$ cat config.mk
export PLATFORM = asap7
export DESIGN_NAME = eu_dispatch_buffer_flat
export DESIGN_NICKNAME = d
export VERILOG_FILES = /design/src/rtl/eu_dispatch_buffer_pkg.sv /design/src/rtl/eu_dispatch_buffer_if.sv /design/src/rtl/eu_dispatch_buffer_lane_compactor.sv /design/src/rtl/eu_dispatch_buffer.sv /design/src/flat_wrapper.sv
export SDC_FILE = /design/constraint.sdc
export NUM_CORES = 1
export LEC_CHECK = 0
export BUFFER_PORTS_ARGS = -buffer_cell BUFx4_ASAP7_75t_R
export CORE_MARGIN = 1
export CORE_UTILIZATION = 29
export CORNER = BC
export CTS_CLUSTER_DIAMETER = 8
export DETAILED_ROUTE_END_ITERATION = 8
export GPL_TIMING_DRIVEN = 0
export PLACE_DENSITY = 0.47
export SYNTH_ARGS = -nofsm -noshare
export SYNTH_HDL_FRONTEND = slang
export SYNTH_SLANG_ARGS = --single-unit
$ cat constraint.sdc
# times in ps, capacitances in fF
create_clock -name clk -period 310 [get_ports clk]
set_clock_uncertainty 5 [all_clocks]
set_input_delay 31 -clock clk [delete_from_list [all_inputs] [get_ports clk]]
set_output_delay 31 -clock clk [all_outputs]
set_load 2 [all_outputs]
$ cat src/rtl/eu_dispatch_buffer_pkg.sv
`default_nettype none
//==============================================================================
// Module      : eu_dispatch_buffer_pkg
// Description : Shared datatypes for the iqueue -> EU dispatch path.
//               type_iqueue_entry is the dispatched instruction record.
//               type_dispatch_lane_t bundles one dispatch lane (entry, valid,
//               target EU index).
// Revision    : 1.0  initial release
//==============================================================================

`ifndef NUM_PARALLEL_INSTR_DISPATCHES
`define NUM_PARALLEL_INSTR_DISPATCHES 2
`endif

`ifndef LOG2_NUM_EXEC_UNITS
`define LOG2_NUM_EXEC_UNITS 2
`endif

package eu_dispatch_buffer_pkg;

   localparam int c_iq_payload_w = 32;
   localparam int c_iq_tag_w     = 8;
   localparam int c_euidx_w      = `LOG2_NUM_EXEC_UNITS;

   typedef struct packed {
      logic [c_iq_tag_w-1:0]     tag;
      logic [c_iq_payload_w-1:0] payload;
   } type_iqueue_entry;

   typedef struct packed {
      type_iqueue_entry       entry;
      logic                   valid;
      logic [c_euidx_w-1:0]   alloc_euidx;
   } type_dispatch_lane_t;

endpackage

`default_nettype wire

$ cat src/rtl/eu_dispatch_buffer_if.sv
`default_nettype none
//==============================================================================
// Module      : eu_dispatch_buffer_if
// Description : Dispatch + issue bundle of one EU dispatch buffer.
//               master : iqueue / EU side (drives dispatch lanes, issue
//                        ready and flush)
//               slave  : the dispatch buffer
// Signals     : dispatched_instr_i, dispatched_instr_valid_i,
//               dispatched_instr_alloc_euidx_i, ready_for_next_instrs_o,
//               issue_entry_o, issue_valid_o, issue_ready_i, flush_i,
//               occupancy_o, overflow_err_o
// Revision    : 1.0  initial release
//==============================================================================
interface eu_dispatch_buffer_if #(
   parameter int NUM_DISPATCH        = `NUM_PARALLEL_INSTR_DISPATCHES,
   parameter int LOG2_NUM_EXEC_UNITS = `LOG2_NUM_EXEC_UNITS,
   parameter int LOG2_DEPTH          = 3
);
   import eu_dispatch_buffer_pkg::*;

   type_iqueue_entry                 dispatched_instr_i             [NUM_DISPATCH];
   logic [NUM_DISPATCH-1:0]          dispatched_instr_valid_i;
   logic [LOG2_NUM_EXEC_UNITS-1:0]   dispatched_instr_alloc_euidx_i [NUM_DISPATCH];
   logic                             ready_for_next_instrs_o;
   type_iqueue_entry                 issue_entry_o;
   logic                             issue_valid_o;
   logic                             issue_ready_i;
   logic                             flush_i;
   logic [LOG2_DEPTH:0]              occupancy_o;
   logic                             overflow_err_o;

   modport master (
      output dispatched_instr_i, dispatched_instr_valid_i,
             dispatched_instr_alloc_euidx_i, issue_ready_i, flush_i,
      input  ready_for_next_instrs_o, issue_entry_o, issue_valid_o,
             occupancy_o, overflow_err_o
   );

   modport slave (
      input  dispatched_instr_i, dispatched_instr_valid_i,
             dispatched_instr_alloc_euidx_i, issue_ready_i, flush_i,
      output ready_for_next_instrs_o, issue_entry_o, issue_valid_o,
             occupancy_o, overflow_err_o
   );

endinterface

`default_nettype wire

$ cat src/rtl/eu_dispatch_buffer_lane_compactor.sv
`default_nettype none
//==============================================================================
// Module      : eu_lane_compactor
// Description : Combinational prefix popcount over the lane hit mask. Each
//               hitting lane gets the number of hitting lanes below it as its
//               write offset, so hits pack densely in ascending lane order.
// Ports       : i_hit     - per-lane hit mask
//               o_offset  - per-lane write offset (meaningful for hit lanes)
//               o_count   - total number of hits H
// Revision    : 1.0  initial release
//==============================================================================
module eu_lane_compactor #(
   parameter int NUM_DISPATCH = 2,
   parameter int CNT_W        = $clog2(NUM_DISPATCH + 1)
) (
   input  wire logic [NUM_DISPATCH-1:0] i_hit,
   output logic      [CNT_W-1:0]        o_offset [NUM_DISPATCH],
   output logic      [CNT_W-1:0]        o_count
);

   logic [CNT_W-1:0] w_run;

   always_comb begin
      w_run = '0;
      for (int k = 0; k < NUM_DISPATCH; k++) begin
         o_offset[k] = w_run;
         w_run       = w_run + CNT_W'(i_hit[k]);
      end
      o_count = w_run;
   end

endmodule

`default_nettype wire

$ cat src/rtl/eu_dispatch_buffer.sv
`default_nettype none
//==============================================================================
// Module      : eu_dispatch_buffer
// Description : Per-EU instruction buffer. Snoops all dispatch lanes, packs
//               the lanes targeting EU_IDX into a circular buffer in lane
//               order, and presents the oldest entry over valid/ready.
// Ports       : clk      - clock
//               reset_n  - synchronous active-low reset
//               bus      - dispatch lanes, issue handshake, flush,
//                          back-pressure, occupancy and sticky overflow
// Revision    : 1.0  initial release
//==============================================================================
module eu_dispatch_buffer
   import eu_dispatch_buffer_pkg::*;
#(
   parameter int NUM_DISPATCH        = `NUM_PARALLEL_INSTR_DISPATCHES,
   parameter int LOG2_NUM_EXEC_UNITS = `LOG2_NUM_EXEC_UNITS,
   parameter int EU_IDX              = 0,
   parameter int LOG2_DEPTH          = 3
) (
   input wire logic              clk,
   input wire logic              reset_n,
   eu_dispatch_buffer_if.slave   bus
);

   localparam int c_depth = 2 ** LOG2_DEPTH;
   localparam int c_cnt_w = LOG2_DEPTH + 1;
   localparam int c_hit_w = $clog2(NUM_DISPATCH + 1);
   localparam logic [LOG2_NUM_EXEC_UNITS-1:0] c_eu_idx = LOG2_NUM_EXEC_UNITS'(EU_IDX);

   generate
      if (c_depth < 2 * NUM_DISPATCH) begin : g_depth_check
         $error("eu_dispatch_buffer: DEPTH must be at least 2*NUM_DISPATCH");
      end
   endgenerate

   type_iqueue_entry              r_storage [c_depth];
   logic [LOG2_DEPTH-1:0]         r_head;
   logic [LOG2_DEPTH-1:0]         r_tail;
   logic [c_cnt_w-1:0]            r_count;
   logic                          r_ready;
   logic                          r_overflow;

   type_dispatch_lane_t           w_lane     [NUM_DISPATCH];
   logic [NUM_DISPATCH-1:0]       w_hit;
   logic [c_hit_w-1:0]            w_offset   [NUM_DISPATCH];
   logic [c_hit_w-1:0]            w_hit_count;
   logic [LOG2_DEPTH-1:0]         w_wr_idx   [NUM_DISPATCH];
   logic                          w_push_ok;
   logic [c_hit_w-1:0]            w_h_acc;
   logic                          w_pop;
   logic [c_cnt_w-1:0]            w_count_next;
   logic                          w_ready_next;

   generate
      for (genvar k = 0; k < NUM_DISPATCH; k++) begin : g_lane
         assign w_lane[k].entry       = bus.dispatched_instr_i[k];
         assign w_lane[k].valid       = bus.dispatched_instr_valid_i[k];
         assign w_lane[k].alloc_euidx = bus.dispatched_instr_alloc_euidx_i[k];
         assign w_hit[k]    = w_lane[k].valid && (w_lane[k].alloc_euidx == c_eu_idx);
         assign w_wr_idx[k] = r_tail + LOG2_DEPTH'(w_offset[k]);
      end
   endgenerate

   eu_lane_compactor #(
      .NUM_DISPATCH (NUM_DISPATCH),
      .CNT_W        (c_hit_w)
   ) u_compactor (
      .i_hit    (w_hit),
      .o_offset (w_offset),
      .o_count  (w_hit_count)
   );

   // A flush cycle swallows both the push and the pop.
   assign w_push_ok    = r_ready && !bus.flush_i;
   assign w_h_acc      = w_push_ok ? w_hit_count : '0;
   assign w_pop        = (r_count != '0) && bus.issue_ready_i && !bus.flush_i;
   assign w_count_next = r_count + c_cnt_w'(w_h_acc) - c_cnt_w'(w_pop);
   // Ready promises room for a whole dispatch group next cycle.
   assign w_ready_next = (c_cnt_w'(c_depth) - w_count_next) >= c_cnt_w'(NUM_DISPATCH);

   always_ff @(posedge clk) begin
      if (!reset_n) begin
         r_head     <= '0;
         r_tail     <= '0;
         r_count    <= '0;
         r_ready    <= 1'b1;
         r_overflow <= 1'b0;
      end else if (bus.flush_i) begin
         r_head  <= '0;
         r_tail  <= '0;
         r_count <= '0;
         r_ready <= 1'b0;
      end else begin
         if (w_pop) begin
            r_head <= r_head + 1'b1;
         end
         r_tail  <= r_tail + LOG2_DEPTH'(w_h_acc);
         r_count <= w_count_next;
         r_ready <= w_ready_next;
         if ((w_hit_count != '0) && !r_ready) begin
            r_overflow <= 1'b1;
         end
      end
   end

   // Storage is data-only; validity lives in r_count, so no reset here.
   always_ff @(posedge clk) begin
      if (reset_n && w_push_ok) begin
         for (int k = 0; k < NUM_DISPATCH; k++) begin
            if (w_hit[k]) begin
               r_storage[w_wr_idx[k]] <= w_lane[k].entry;
            end
         end
      end
   end

   assign bus.ready_for_next_instrs_o = r_ready;
   assign bus.issue_valid_o           = (r_count != '0);
   assign bus.issue_entry_o           = r_storage[r_head];
   assign bus.occupancy_o             = r_count;
   assign bus.overflow_err_o          = r_overflow;

endmodule

`default_nettype wire

$ cat src/flat_wrapper.sv
// flat-port wrapper written by rule: the top's interface ports become plain ports
module eu_dispatch_buffer_flat import eu_dispatch_buffer_pkg::*;
#(
   parameter int NUM_DISPATCH        = `NUM_PARALLEL_INSTR_DISPATCHES,
   parameter int LOG2_NUM_EXEC_UNITS = `LOG2_NUM_EXEC_UNITS,
   parameter int EU_IDX              = 0,
   parameter int LOG2_DEPTH          = 3
)
  (clk, reset_n, bus_dispatched_instr_i, bus_dispatched_instr_valid_i, bus_dispatched_instr_alloc_euidx_i, bus_issue_ready_i, bus_flush_i, bus_ready_for_next_instrs_o, bus_issue_entry_o, bus_issue_valid_o, bus_occupancy_o, bus_overflow_err_o);
  eu_dispatch_buffer_if #(.NUM_DISPATCH(NUM_DISPATCH), .LOG2_NUM_EXEC_UNITS(LOG2_NUM_EXEC_UNITS), .LOG2_DEPTH(LOG2_DEPTH)) bus_i ();
  input wire logic clk;
  input wire logic reset_n;
  input wire logic [$bits(bus_i.dispatched_instr_i)-1:0] bus_dispatched_instr_i;
  input wire logic [$bits(bus_i.dispatched_instr_valid_i)-1:0] bus_dispatched_instr_valid_i;
  input wire logic [$bits(bus_i.dispatched_instr_alloc_euidx_i)-1:0] bus_dispatched_instr_alloc_euidx_i;
  input wire logic [$bits(bus_i.issue_ready_i)-1:0] bus_issue_ready_i;
  input wire logic [$bits(bus_i.flush_i)-1:0] bus_flush_i;
  output wire logic [$bits(bus_i.ready_for_next_instrs_o)-1:0] bus_ready_for_next_instrs_o;
  output wire logic [$bits(bus_i.issue_entry_o)-1:0] bus_issue_entry_o;
  output wire logic [$bits(bus_i.issue_valid_o)-1:0] bus_issue_valid_o;
  output wire logic [$bits(bus_i.occupancy_o)-1:0] bus_occupancy_o;
  output wire logic [$bits(bus_i.overflow_err_o)-1:0] bus_overflow_err_o;
  assign bus_i.dispatched_instr_i = {>>{bus_dispatched_instr_i}};
  assign bus_i.dispatched_instr_valid_i = bus_dispatched_instr_valid_i;
  assign bus_i.dispatched_instr_alloc_euidx_i = {>>{bus_dispatched_instr_alloc_euidx_i}};
  assign bus_i.issue_ready_i = bus_issue_ready_i;
  assign bus_i.flush_i = bus_flush_i;
  assign bus_ready_for_next_instrs_o = bus_i.ready_for_next_instrs_o;
  assign bus_issue_entry_o = bus_i.issue_entry_o;
  assign bus_issue_valid_o = bus_i.issue_valid_o;
  assign bus_occupancy_o = bus_i.occupancy_o;
  assign bus_overflow_err_o = bus_i.overflow_err_o;
  eu_dispatch_buffer #(.NUM_DISPATCH(NUM_DISPATCH), .LOG2_NUM_EXEC_UNITS(LOG2_NUM_EXEC_UNITS), .EU_IDX(EU_IDX), .LOG2_DEPTH(LOG2_DEPTH)) u_core (.clk(clk), .reset_n(reset_n), .bus(bus_i));
endmodule
==> impl_metrics.tcl, run 1 <==
set metrics [dict create \
    critPathMaxStageDelay_ps 49 \
    syn_nets 1959 \
    fin_area_sq_um 306 \
    syn_inst 1867 \
    syn_to_final_growth_pct 23.7 \
    clock_path_buffers 3 \
    worst_pin_slew_ps 73.6 \
    core_region_area_sq_um 842 \
    placed_area_sq_um 269 \
    holdPathEnd "u_core.r_storage[4][2]" \
    start_util_pct 29.4 \
    cts_root_buf "BUFx8" \
    num_vias 20900 \
    dp_hpwl_mm 5.34 \
    p_int_w 0.00358 \
    reg2reg_slack_ps 10 \
    numCtsBuffers 35 \
    dp_cells 2271 \
    dieWidth_um 31.2 \
    gp_congestion 0.570 \
    final_nets 2401 \
    worst-path-max-fanout 10 \
    via_per_inst 8.02 \
    drcViolationCount 0 \
    nFillCells 4119 \
    drive_gt1_share_pct 39.6 \
    slew_headroom_pct 77.0 \
    ys_seq_area_share_pct 39.5 \
    power_frac_comb_pct 14.9 \
    cts_max_level 2 \
    dieArea_sq_um 974 \
    fin_ws_ps 9.52 \
    fmax_ghz 3.33 \
    yosys_warnings 1 \
    grt.m4_usage_pct 2.18 \
    drt_iter0_markers 685 \
    finalCritPeriodShare_pct 96.9 \
    ys_types 38 \
    gr-usage-m3_pct 21.5 \
    grt_usage_pct 10.2 \
    slew_violations 0 \
    cts_tree "built" \
    postRouteAntennaNets 0 \
    grt_first_pass_wirelength_mm 11.9 \
    busiest_layer "M2" \
    start_kind "flip-flop" \
    multi_input_area_sq_um 128 \
    crit_family "buffers and inverters" \
    ir_drop_mv 4.47 \
    clk_pin_slew_ps 12 \
    rsz0062_at_grt "true" \
    cp.required_ps 274 \
    syn_area_per_cell_sq_um 0.133 \
    hold_path_class "in2reg" \
    n_antenna_cell 0 \
    power_leakage_nw 215 \
    gr-usage-m2_pct 24.1 \
    hp-start "bus_dispatched_instr_i[2]" \
    instances_no_fill 2602 \
    end_kind "output port" \
    clkSinkCount 335 \
    grt_pass1_vias 18700 \
    num_rows 107 \
    cp_slowest_cell "DFFHQNx2" \
    io_pins 137 \
    drt_first_pass_iters 4 \
    ys_ff_latch 335 \
    max_cap_viol_count 0 \
    setup_viol 0 \
    p_seq_share_pct 39.4 \
    gr-total-overflow 0 \
    reg2reg_to "u_core.bus.ready_for_next_instrs_o" \
    clk_latency_ps 69 \
    worstHoldPathCells 4 \
    status "completed" \
    crit_type "reg2out" \
    r2r-start "u_core.bus.occupancy_o[3]" \
    wl_per_cell_um 3.26 \
    syn_area_sq_um 248 \
    swShare_pct 23.9 \
    arrival_ps 264 \
    p_sw_w 0.00113 \
    chipHeight_um 31.2 \
    rr_worst_depth 12 \
    hold_viol 0 \
    clockPowerShare_pct 45.7 \
    grt_max_degree 18 \
    critical_path.cell_chain "INVx2, BUFx6f, BUFx12f, NAND2x1, OA211x2, OR3x1, OA21x2, BUFx4" \
    min_period_ps 300 \
    seq_area_sq_um 97.7 \
    port_buffers 136 \
    power.density_nw_per_um2 15400 \
    cp_num_buf_inv 4 \
    dp_slack_ps 12.2 \
    wl_mm 8.49 \
]
## power by group through the flow
stage,Clock [W],Combinational [W],Sequential (W)
detailed placement,0,0.000625,0.00190
CTS,0.00216,0.000703,0.00185
floorplan,0,0.000390,0.00190
finish,0.00215,0.000700,0.00185
global route,0.00222,0.000727,0.00185
global placement,0,0.000625,0.00190
## per-stage QoR
step | setup TNS (ps) | util [%] | power (W) | hold WS [ps]
floorplan | 0 | - | 0.00229 | 26.0
global placement | 0 | 32.0 | 0.00253 | 39.6
detailed placement | 0 | 32.0 | 0.00253 | 39.5
CTS | -58.6 | 36.3 | 0.00472 | 0.00934
global route | -7.57 | 36.3 | 0.00480 | 0.127
finish | 0 | 36.3 | 0.00470 | 4.85
## how the worst max path moves through the flow
stage                                     startpoint                                  to  slack, ps  cells past startpoint
2_1_floorplan              u_core.bus.occupancy_o[2]  u_core.bus.ready_for_next_instrs_o         30                     11
3_3_place_gp   bus_dispatched_instr_alloc_euidx_i[2]  u_core.bus.ready_for_next_instrs_o         15                     12
3_5_place_dp   bus_dispatched_instr_alloc_euidx_i[2]  u_core.bus.ready_for_next_instrs_o         12                     12
4_1_cts                                    flip-flop               bus_issue_entry_o[30]         -4                      7
5_1_grt                                    flip-flop               bus_issue_entry_o[34]         -2                      8
6_report                                   flip-flop               bus_issue_entry_o[38]         10                      8
## Yosys cell counts
cell,count,share of area [%]
AND2x2,8,0.28
AND2x4,1,0.059
AND3x1,14,0.49
AND3x2,1,0.041
AND4x1,6,0.25
AND4x2,6,0.28
AO211x2,2,0.19
AO21x1,244,8.6
AO221x1,81,4.8
AO221x2,80,5.2
AO22x1,160,8.5
AO31x2,2,0.19
AO32x1,1,0.047
AOI211x1,1,0.071
AOI21x1,2,0.094
BUFx12f,8,0.85
BUFx2,144,4.2
BUFx3,10,0.35
BUFx4f,1,0.047
BUFx6f,3,0.18
DFFHQNx1,335,39
FAx1,2,0.16
INVx1,179,3.2
INVx2,1,0.024
NAND2x1,127,4.5
NAND3x1,1,0.065
NOR2x1,213,7.5
NOR2x2,2,0.12
NOR3x1,1,0.065
OA211x2,122,5.7
OA21x2,43,1.8
OAI21x1,1,0.047
OR2x2,7,0.25
OR2x4,1,0.047
OR3x1,44,1.6
OR4x1,3,0.12
XNOR2x2,8,0.52
XOR2x2,2,0.13
## area by class of cell
class / instances / share of cell area (%)
well taps: 268 / 2.55
multi-input cells: 1186 / 41.8
clock buffers: 50 / 4.75
inverters: 180 / 2.58
flip-flops and latches: 335 / 31.9
plain buffers: 166 / 4.83
repair buffers: 405 / 10.9
clock inverters: 12 / 0.619
## flip-flops by register name, indices dropped and copies added, names as in the netlist, named ones only
signal / flops
u_core.bus.ready_for_next_instrs_o: 1
u_core.r_head: 3
u_core.bus.occupancy_o: 4
u_core.r_tail: 3
u_core.r_storage: 320
u_core.bus.overflow_err_o: 1
## logic make-up (layout without fill, tap and decap cells)
logic type,Yosys count,after routing,synth area share [%]
AO/OA/AOI/OAI,739,739,35.2
AND/OR/NAND/NOR,435,435,15.6
buffers and inverters,346,813,8.85
flip-flops,335,335,39.5
XOR/XNOR,10,10,0.648
adder cells (fa/ha/maj),2,2,0.165
## layer usage
layer  vias to the layer above  routed length, um  part of all wire [%]
M6                           0                  0                     0
M1                        7599                  -                     -
M5                           2                166                   2.0
M2                       11700               3360                    40
M7                           -                  0                     0
M3                        1423               4190                    49
M4                         166                775                   9.1
## worst reg2reg max path, stage delays in order (launching register included)
cell and delay (ps):
DFFHQNx2 50, AND3x1 20, OR4x1 27, BUFx3 17
AO221x2 33, INVx1 15, FAx1 18, XNOR2x2 24
XNOR2x2 28, AND3x1 15, NAND2x1 9, AO31x2 16
BUFx2 12
## timing repair
item / 4_1_cts / 5_1_grt
endpoints found under the setup margin: 40 / 41
setup buffers: 0 / 2
hold buffers: 267 / 0
resized for setup: 14 / 21
hold endpoints to repair: 332 / 0
## cells in the final DEF (no fill, tap or decap), types with 80 or more instances in the layout
| master | synthesis | final |
|---|---|---|
| OA211x2 | 122 | 122 |
| INVx1 | 179 | 178 |
| BUFx4 | 0 | 136 |
| NOR2x1 | 213 | 213 |
| NAND2x1 | 127 | 127 |
| AO21x1 | 244 | 244 |
| DFFHQNx1 | 335 | 332 |
| AO22x1 | 160 | 160 |
| AO221x2 | 80 | 81 |
| BUFx2 | 144 | 392 |
| AO221x1 | 81 | 80 |
No activity file was read; power rests on OpenSTA's default activity.
==> inputs of run 2 (changes only) <==
--- a/config.mk
+++ b/config.mk
@@ -7,12 +7,12 @@
 export LEC_CHECK = 0
 export BUFFER_PORTS_ARGS = -buffer_cell BUFx4_ASAP7_75t_R
 export CORE_MARGIN = 1
-export CORE_UTILIZATION = 29
+export CORE_UTILIZATION = 61
 export CORNER = BC
 export CTS_CLUSTER_DIAMETER = 8
 export DETAILED_ROUTE_END_ITERATION = 8
 export GPL_TIMING_DRIVEN = 0
-export PLACE_DENSITY = 0.47
+export PLACE_DENSITY = 0.83
 export SYNTH_ARGS = -nofsm -noshare
 export SYNTH_HDL_FRONTEND = slang
 export SYNTH_SLANG_ARGS = --single-unit
==> run 2 against run 1 <==
Worst setup slack got worse by 4.2 ps. Largest cell class unchanged. Critical path type is now reg2reg. Flip-flop and latch count did not move. Count of clock-buffer cells in the layout rose by 15. Combinational power fell by 3.4%.
==> impl_metrics.tcl, run 2 (same netlist as run 1, synthesis figures left out) <==
set metrics [dict create \
    worst-path-max-fanout 6 \
    drt_first_pass_iters 5 \
    hold_viol 0 \
    ir_drop_mv 5.14 \
    wl_mm 6.70 \
    clockPowerShare_pct 35.3 \
    postRouteAntennaNets 0 \
    numCtsBuffers 40 \
    fin_ws_ps 5.33 \
    dp_hpwl_mm 4.32 \
    cts_tree "built" \
    num_vias 20400 \
    start_kind "flip-flop" \
    rr_worst_depth 12 \
    power.density_nw_per_um2 13300 \
    min_period_ps 305 \
    slew_violations 0 \
    seq_area_sq_um 97.7 \
    cts_root_buf "BUFx4" \
    worst_pin_slew_ps 71.5 \
    final_nets 2381 \
    rsz0062_at_grt "true" \
    reg2reg_to "u_core.bus.ready_for_next_instrs_o" \
    syn_to_final_growth_pct 18.9 \
    drcViolationCount 0 \
    clock_path_buffers 3 \
    cts_max_level 2 \
    cp_slowest_cell "DFFHQNx2" \
    port_buffers 136 \
    grt_usage_pct 16.2 \
    dieWidth_um 22.1 \
    power_frac_comb_pct 17.3 \
    gr-total-overflow 0 \
    via_per_inst 8.31 \
    io_pins 137 \
    crit_family "simple AND/OR/NAND/NOR gates" \
    num_rows 74 \
    grt_pass1_vias 18600 \
    setup_viol 0 \
    status "completed" \
    max_cap_viol_count 0 \
    start_util_pct 61.7 \
    swShare_pct 23.2 \
    crit_type "reg2reg" \
    gp_congestion 0.588 \
    dieArea_sq_um 490 \
    critical_path.cell_chain "AND3x1, OR4x1, BUFx3, AO221x1, INVx1, FAx1, XNOR2x2, XNOR2x2, AND3x1, NAND2x1, AO31x2, BUFx2" \
    largest_reg_flops 320 \
    multi_input_area_sq_um 128 \
    fmax_ghz 3.28 \
    reg2reg_slack_ps 5 \
    clkSinkCount 335 \
    p_sw_w 0.000907 \
    end_kind "flip-flop" \
    final_cell_mix "376 x BUFx2, 332 x DFFHQNx1, 244 x AO21x1, 213 x NOR2x1, 178 x INVx1" \
    placed_area_sq_um 266 \
    nFillCells 1970 \
    worstHoldPathCells 4 \
    final_util_pct 73.3 \
    grt_max_degree 13 \
    cp.required_ps 369 \
    power_leakage_nw 207 \
    finalCritPeriodShare_pct 98.3 \
    p_int_w 0.00300 \
    p_seq_share_pct 47.4 \
    drive_gt1_share_pct 39.0 \
    cp_num_buf_inv 3 \
    drt_iter0_markers 753 \
    grt_first_pass_wirelength_mm 10.0 \
    holdPathEnd "u_core.r_storage[2][28]" \
    chipHeight_um 22.1 \
    hp-start "bus_dispatched_instr_i[68]" \
    hold_path_class "in2reg" \
    critPathMaxStageDelay_ps 51 \
    n_antenna_cell 0 \
    clk_latency_ps 74 \
    dp_slack_ps 17.1 \
    r2r-start "u_core.bus.occupancy_o[1]" \
    fin_area_sq_um 294 \
    wl_per_cell_um 2.72 \
    core_region_area_sq_um 401 \
    slew_headroom_pct 77.7 \
    final_common_cell "BUFx2" \
    clk_pin_slew_ps 13 \
    arrival_ps 364 \
]
[run 2: changes by cell type in the layout (fill, tap and decap cells not counted), sizes merged]
cell     delta
BUF        -10
CKINVDC     -3
INV         -9
[run 2: per-layer routing]
layer | part of all wire (%) | wire length (um) | global-route usage [%] | vias up
M1 | - | - | - | 7557
M2 | 32 | 2140 | 36.4 | 10800
M3 | 51 | 3390 | 35.1 | 1866
M4 | 14 | 961 | 3.57 | 242
M5 | 3.0 | 202 | 3.51 | 4
M6 | 0.015 | 1 | 0 | 0
M7 | 0 | 0 | 0 | -
[run 2: final cells by class]
cell class | instances | area share, %
sequential | 335 | 33.2
buffer | 166 | 5.05
timing repair buffer | 380 | 10.8
clock buffer | 65 | 3.33
multi-input combinational | 1186 | 43.5
inverter | 180 | 2.69
tap | 148 | 1.47
[run 2: tightest hold or removal path: cells and delay by family]
kind                   cells  cell delay [ps]
buffers and inverters      3               46
AO/OA/AOI/OAI              1               20
[run 2: timing repair]
item	CTS	global route
endpoints found under the hold margin	335	0
gates resized for setup	17	20
setup buffers	0	3
hold buffers	241	0
endpoints found under the setup margin	39	41
[run 2: how the worst max path moves through the flow]
stage                                   start  depth (start not counted)  slack [ps]                                  to
finish              u_core.bus.occupancy_o[1]                         12           5  u_core.bus.ready_for_next_instrs_o
floorplan           u_core.bus.occupancy_o[2]                         11          30  u_core.bus.ready_for_next_instrs_o
global route                        flip-flop                          8          -3               bus_issue_entry_o[28]
detailed placement  u_core.bus.occupancy_o[2]                         11          17  u_core.bus.ready_for_next_instrs_o
global placement    u_core.bus.occupancy_o[2]                         11          19  u_core.bus.ready_for_next_instrs_o
CTS                                 flip-flop                          8           1               bus_issue_entry_o[28]
[run 2: per-stage QoR]
step / hold WS, ps / total power (W) / cells / TNS [ps]
final: 6.52 / 0.00390 / 2460 / 0
after global routing: 1.82 / 0.00397 / 2460 / -21.2
after CTS: 1.55 / 0.00389 / 2457 / 0
after detailed placement: 39.5 / 0.00251 / 2151 / 0
after global placement: 39.1 / 0.00250 / 2151 / 0
after floorplan: 26.0 / 0.00229 / 1867 / 0
[run 2: power by group through the flow]
stage          Clock [W]  Sequential, W  Combinational, W
2_1_floorplan          0        0.00190          0.000390
3_3_place_gp           0        0.00190          0.000603
3_5_place_dp           0        0.00190          0.000607
4_1_cts          0.00137        0.00185          0.000671
5_1_grt          0.00142        0.00185          0.000697
6_report         0.00138        0.00185          0.000676
==> inputs of run 3 (changes only) <==
--- a/config.mk
+++ b/config.mk
@@ -5,14 +5,17 @@
 export SDC_FILE = /design/constraint.sdc
 export NUM_CORES = 1
 export LEC_CHECK = 0
+export ABC_CLOCK_PERIOD_IN_PS = 260
 export BUFFER_PORTS_ARGS = -buffer_cell BUFx4_ASAP7_75t_R
 export CORE_MARGIN = 1
-export CORE_UTILIZATION = 61
+export CORE_UTILIZATION = 56
 export CORNER = BC
 export CTS_CLUSTER_DIAMETER = 8
 export DETAILED_ROUTE_END_ITERATION = 8
 export GPL_TIMING_DRIVEN = 0
-export PLACE_DENSITY = 0.83
+export PLACE_DENSITY = 0.8
 export SYNTH_ARGS = -nofsm -noshare
 export SYNTH_HDL_FRONTEND = slang
+export SYNTH_HIERARCHICAL = 1
+export SYNTH_MINIMUM_KEEP_SIZE = 0
 export SYNTH_SLANG_ARGS = --single-unit
==> constraint.sdc (replaced) <==
# times in ps, capacitances in fF
create_clock -name clk -period 260 [get_ports clk]
set_clock_uncertainty 5 [all_clocks]
set_input_delay 26 -clock clk [delete_from_list [all_inputs] [get_ports clk]]
set_output_delay 26 -clock clk [all_outputs]
set_load 2 [all_outputs]
==> run 3 against run 2 <==
Via count up 26%. Clock power is 49% higher. The run now ends with setup timing unresolved. Largest power group unchanged. Highest routed layer is now M7. Largest cell class unchanged. Worst hold slack lost 5.0 ps. Cell count up 29%. Wire length increased by 40%. Total power grew 57%. Sequential share of layout area shrank 7.8 points. Flip-flop and latch count did not move. Core utilization is 2.3 points higher.
==> impl_metrics.tcl, run 3 <==
set metrics [dict create \
    multi_input_area_sq_um 184 \
    cts_max_level 1 \
    dieArea_sq_um 611 \
    core_region_area_sq_um 508 \
    cp_slowest_cell "DFFHQNx2" \
    wl_mm 9.36 \
    num_vias 25800 \
    chipHeight_um 24.7 \
    final_nets 3072 \
    rsz0062_at_grt "true" \
    critical_path.cell_chain "BUFx6f, BUFx6f, NAND2x1, OA211x2, OR3x1, OA21x2, BUFx4" \
    finalCritPeriodShare_pct 115 \
    clock_path_buffers 3 \
    grt_usage_pct 17.3 \
    hold_path_class "in2reg" \
    final_cell_mix "459 x AO21x1, 333 x DFFHQNx1, 245 x OA21x2, 243 x BUFx2, 211 x AND2x4" \
    critPathMaxStageDelay_ps 52 \
    ys_ff_latch 335 \
    setup_viol 360 \
    cts_tree "built" \
    io_pins 137 \
    drt_iter0_markers 578 \
    yosys-top-cells-area "DFFHQNx1 34%, AO21x1 14%, AND2x2 10%, OA21x2 8.6%, NAND2x1 8.0%" \
    fmax_ghz 3.34 \
    min_period_ps 300 \
    hp-start "bus_dispatched_instr_i[15]" \
    cp.required_ps 229 \
    slew_headroom_pct 62.3 \
    status "finished with violations" \
    yosysTopAreaCellShare_pct 33.8 \
    via_per_inst 8.17 \
    r2r-start "u_core/r_tail[0]" \
    dp_hpwl_mm 5.71 \
    drt_first_pass_iters 4 \
    grt_max_degree 24 \
    start_kind "flip-flop" \
    arrival_ps 269 \
    hold_viol 0 \
    dp_cells 2798 \
    syn_to_final_growth_pct 32.9 \
    violations "setup timing" \
    n_antenna_cell 0 \
    async_reset_ff_share_pct 0 \
    reg2reg_slack_ps -28 \
    start_util_pct 56.9 \
    yosys_warnings 34 \
    wl_per_cell_um 2.96 \
    finalSetupTns_ps -5999 \
    grt_first_pass_wirelength_mm 13.2 \
    power_leakage_nw 342 \
    instances_no_fill 3164 \
    final_common_cell "AO21x1" \
    syn_area_per_cell_sq_um 0.116 \
    slew_violations 0 \
    p_total_w 0.00611 \
    ys.flop_type "DFFHQNx1" \
    gr-total-overflow 0 \
    largest_reg_flops 320 \
    crit_top_cell "BUFx6f" \
    ys_seq_area_share_pct 33.8 \
    ys_types 38 \
    seq_area_sq_um 97.7 \
    max_cap_viol_count 0 \
    cp_num_buf_inv 3 \
    port_buffers 135 \
    worst-path-max-fanout 10 \
    synth_common_cells "459 x AO21x1, 335 x DFFHQNx1, 329 x AND2x2, 265 x NAND2x1, 245 x OA21x2" \
    cts_root_buf "BUFx8" \
    whs_ps 1.53 \
    drcViolationCount 0 \
    power.density_nw_per_um2 15900 \
    clk_latency_ps 77 \
    clk_pin_slew_ps 13 \
    fin_ws_ps -39.6 \
    dp_slack_ps -111 \
    dieWidth_um 24.7 \
    ir_drop_mv 9.33 \
    postRouteAntennaNets 0 \
    clkSinkCount 335 \
    crit_type "reg2out" \
    worst_pin_slew_ps 121 \
    grt_pass1_vias 23100 \
    num_rows 83 \
    synthMostInstantiatedCell "AO21x1" \
    nFillCells 2157 \
    syn_inst 2495 \
    end_kind "output port" \
    gp_congestion 0.613 \
    drive_gt1_share_pct 51.6 \
    crit_family "buffers and inverters" \
    numCtsBuffers 27 \
    yosysTopAreaCell "DFFHQNx1" \
    syn_area_sq_um 289 \
]
==> run 3: final timing paths <==
check / cells after the start / end
worst min register to register: 2 / u_core/r_storage[2][23]
worst max-delay path: 7 / bus_issue_entry_o[39]
worst max register to register: 13 / u_core/r_storage[5][8]
worst min-delay path: 4 / u_core/r_storage[0][15]
==> run 3: worst min-delay path: stages <==
cell	delay (ps)
BUFx2	11
BUFx4	22
AO21x1	17
OA21x2	16
==> run 3: routing by layer <==
metal	global-route usage, %	wire, um
M4	5.73	1570
M3	36.1	4570
M5	3.83	300
M6	0	7
M2	38.5	2900
M7	0	2
==> run 3: per-stage QoR <==
stage	cell area (sq um)	utilization, %
5_1_grt	384	75.6
2_1_floorplan	302	-
6_report	384	75.6
3_5_place_dp	321	63.1
3_3_place_gp	321	63.1
4_1_cts	374	73.5
==> run 3: cell type report <==
cell class | instances | share of cell area, %
plain buffers | 186 | 6.73
multi-input cells | 1751 | 47.9
well taps | 166 | 1.26
clock inverters | 18 | 1.42
inverters | 212 | 2.46
tie cells | 3 | 0.0342
clock buffers | 31 | 2.35
repair buffers | 462 | 12.5
flip-flops and latches | 335 | 25.4
==> run 3: cell families after synthesis <==
kind of cell / synth area share (%)
fa+ha+maj: 0.282
compound gates: 30.2
flops: 33.8
xor+xnor: 1.01
buf+inv: 8.88
other cells: 0.0151
simple gates: 25.8
==> run 3: repair_timing <==
item,4_1_cts,5_1_grt
gates cloned,36,9
resized for setup,380,159
setup buffers,67,40
hold endpoints to repair,335,0
hold buffers,186,0
pin swaps,56,81
endpoints found under the setup margin,361,358
==> run 3: where the power goes <==
part / total (W) / switching, W / internal, W
combinational: 0.00152 / 0.000572 / 0.000946
sequential: 0.00253 / 0.000164 / 0.00237
clock: 0.00206 / 0.000981 / 0.00108
total: 0.00611 / 0.00172 / 0.00439
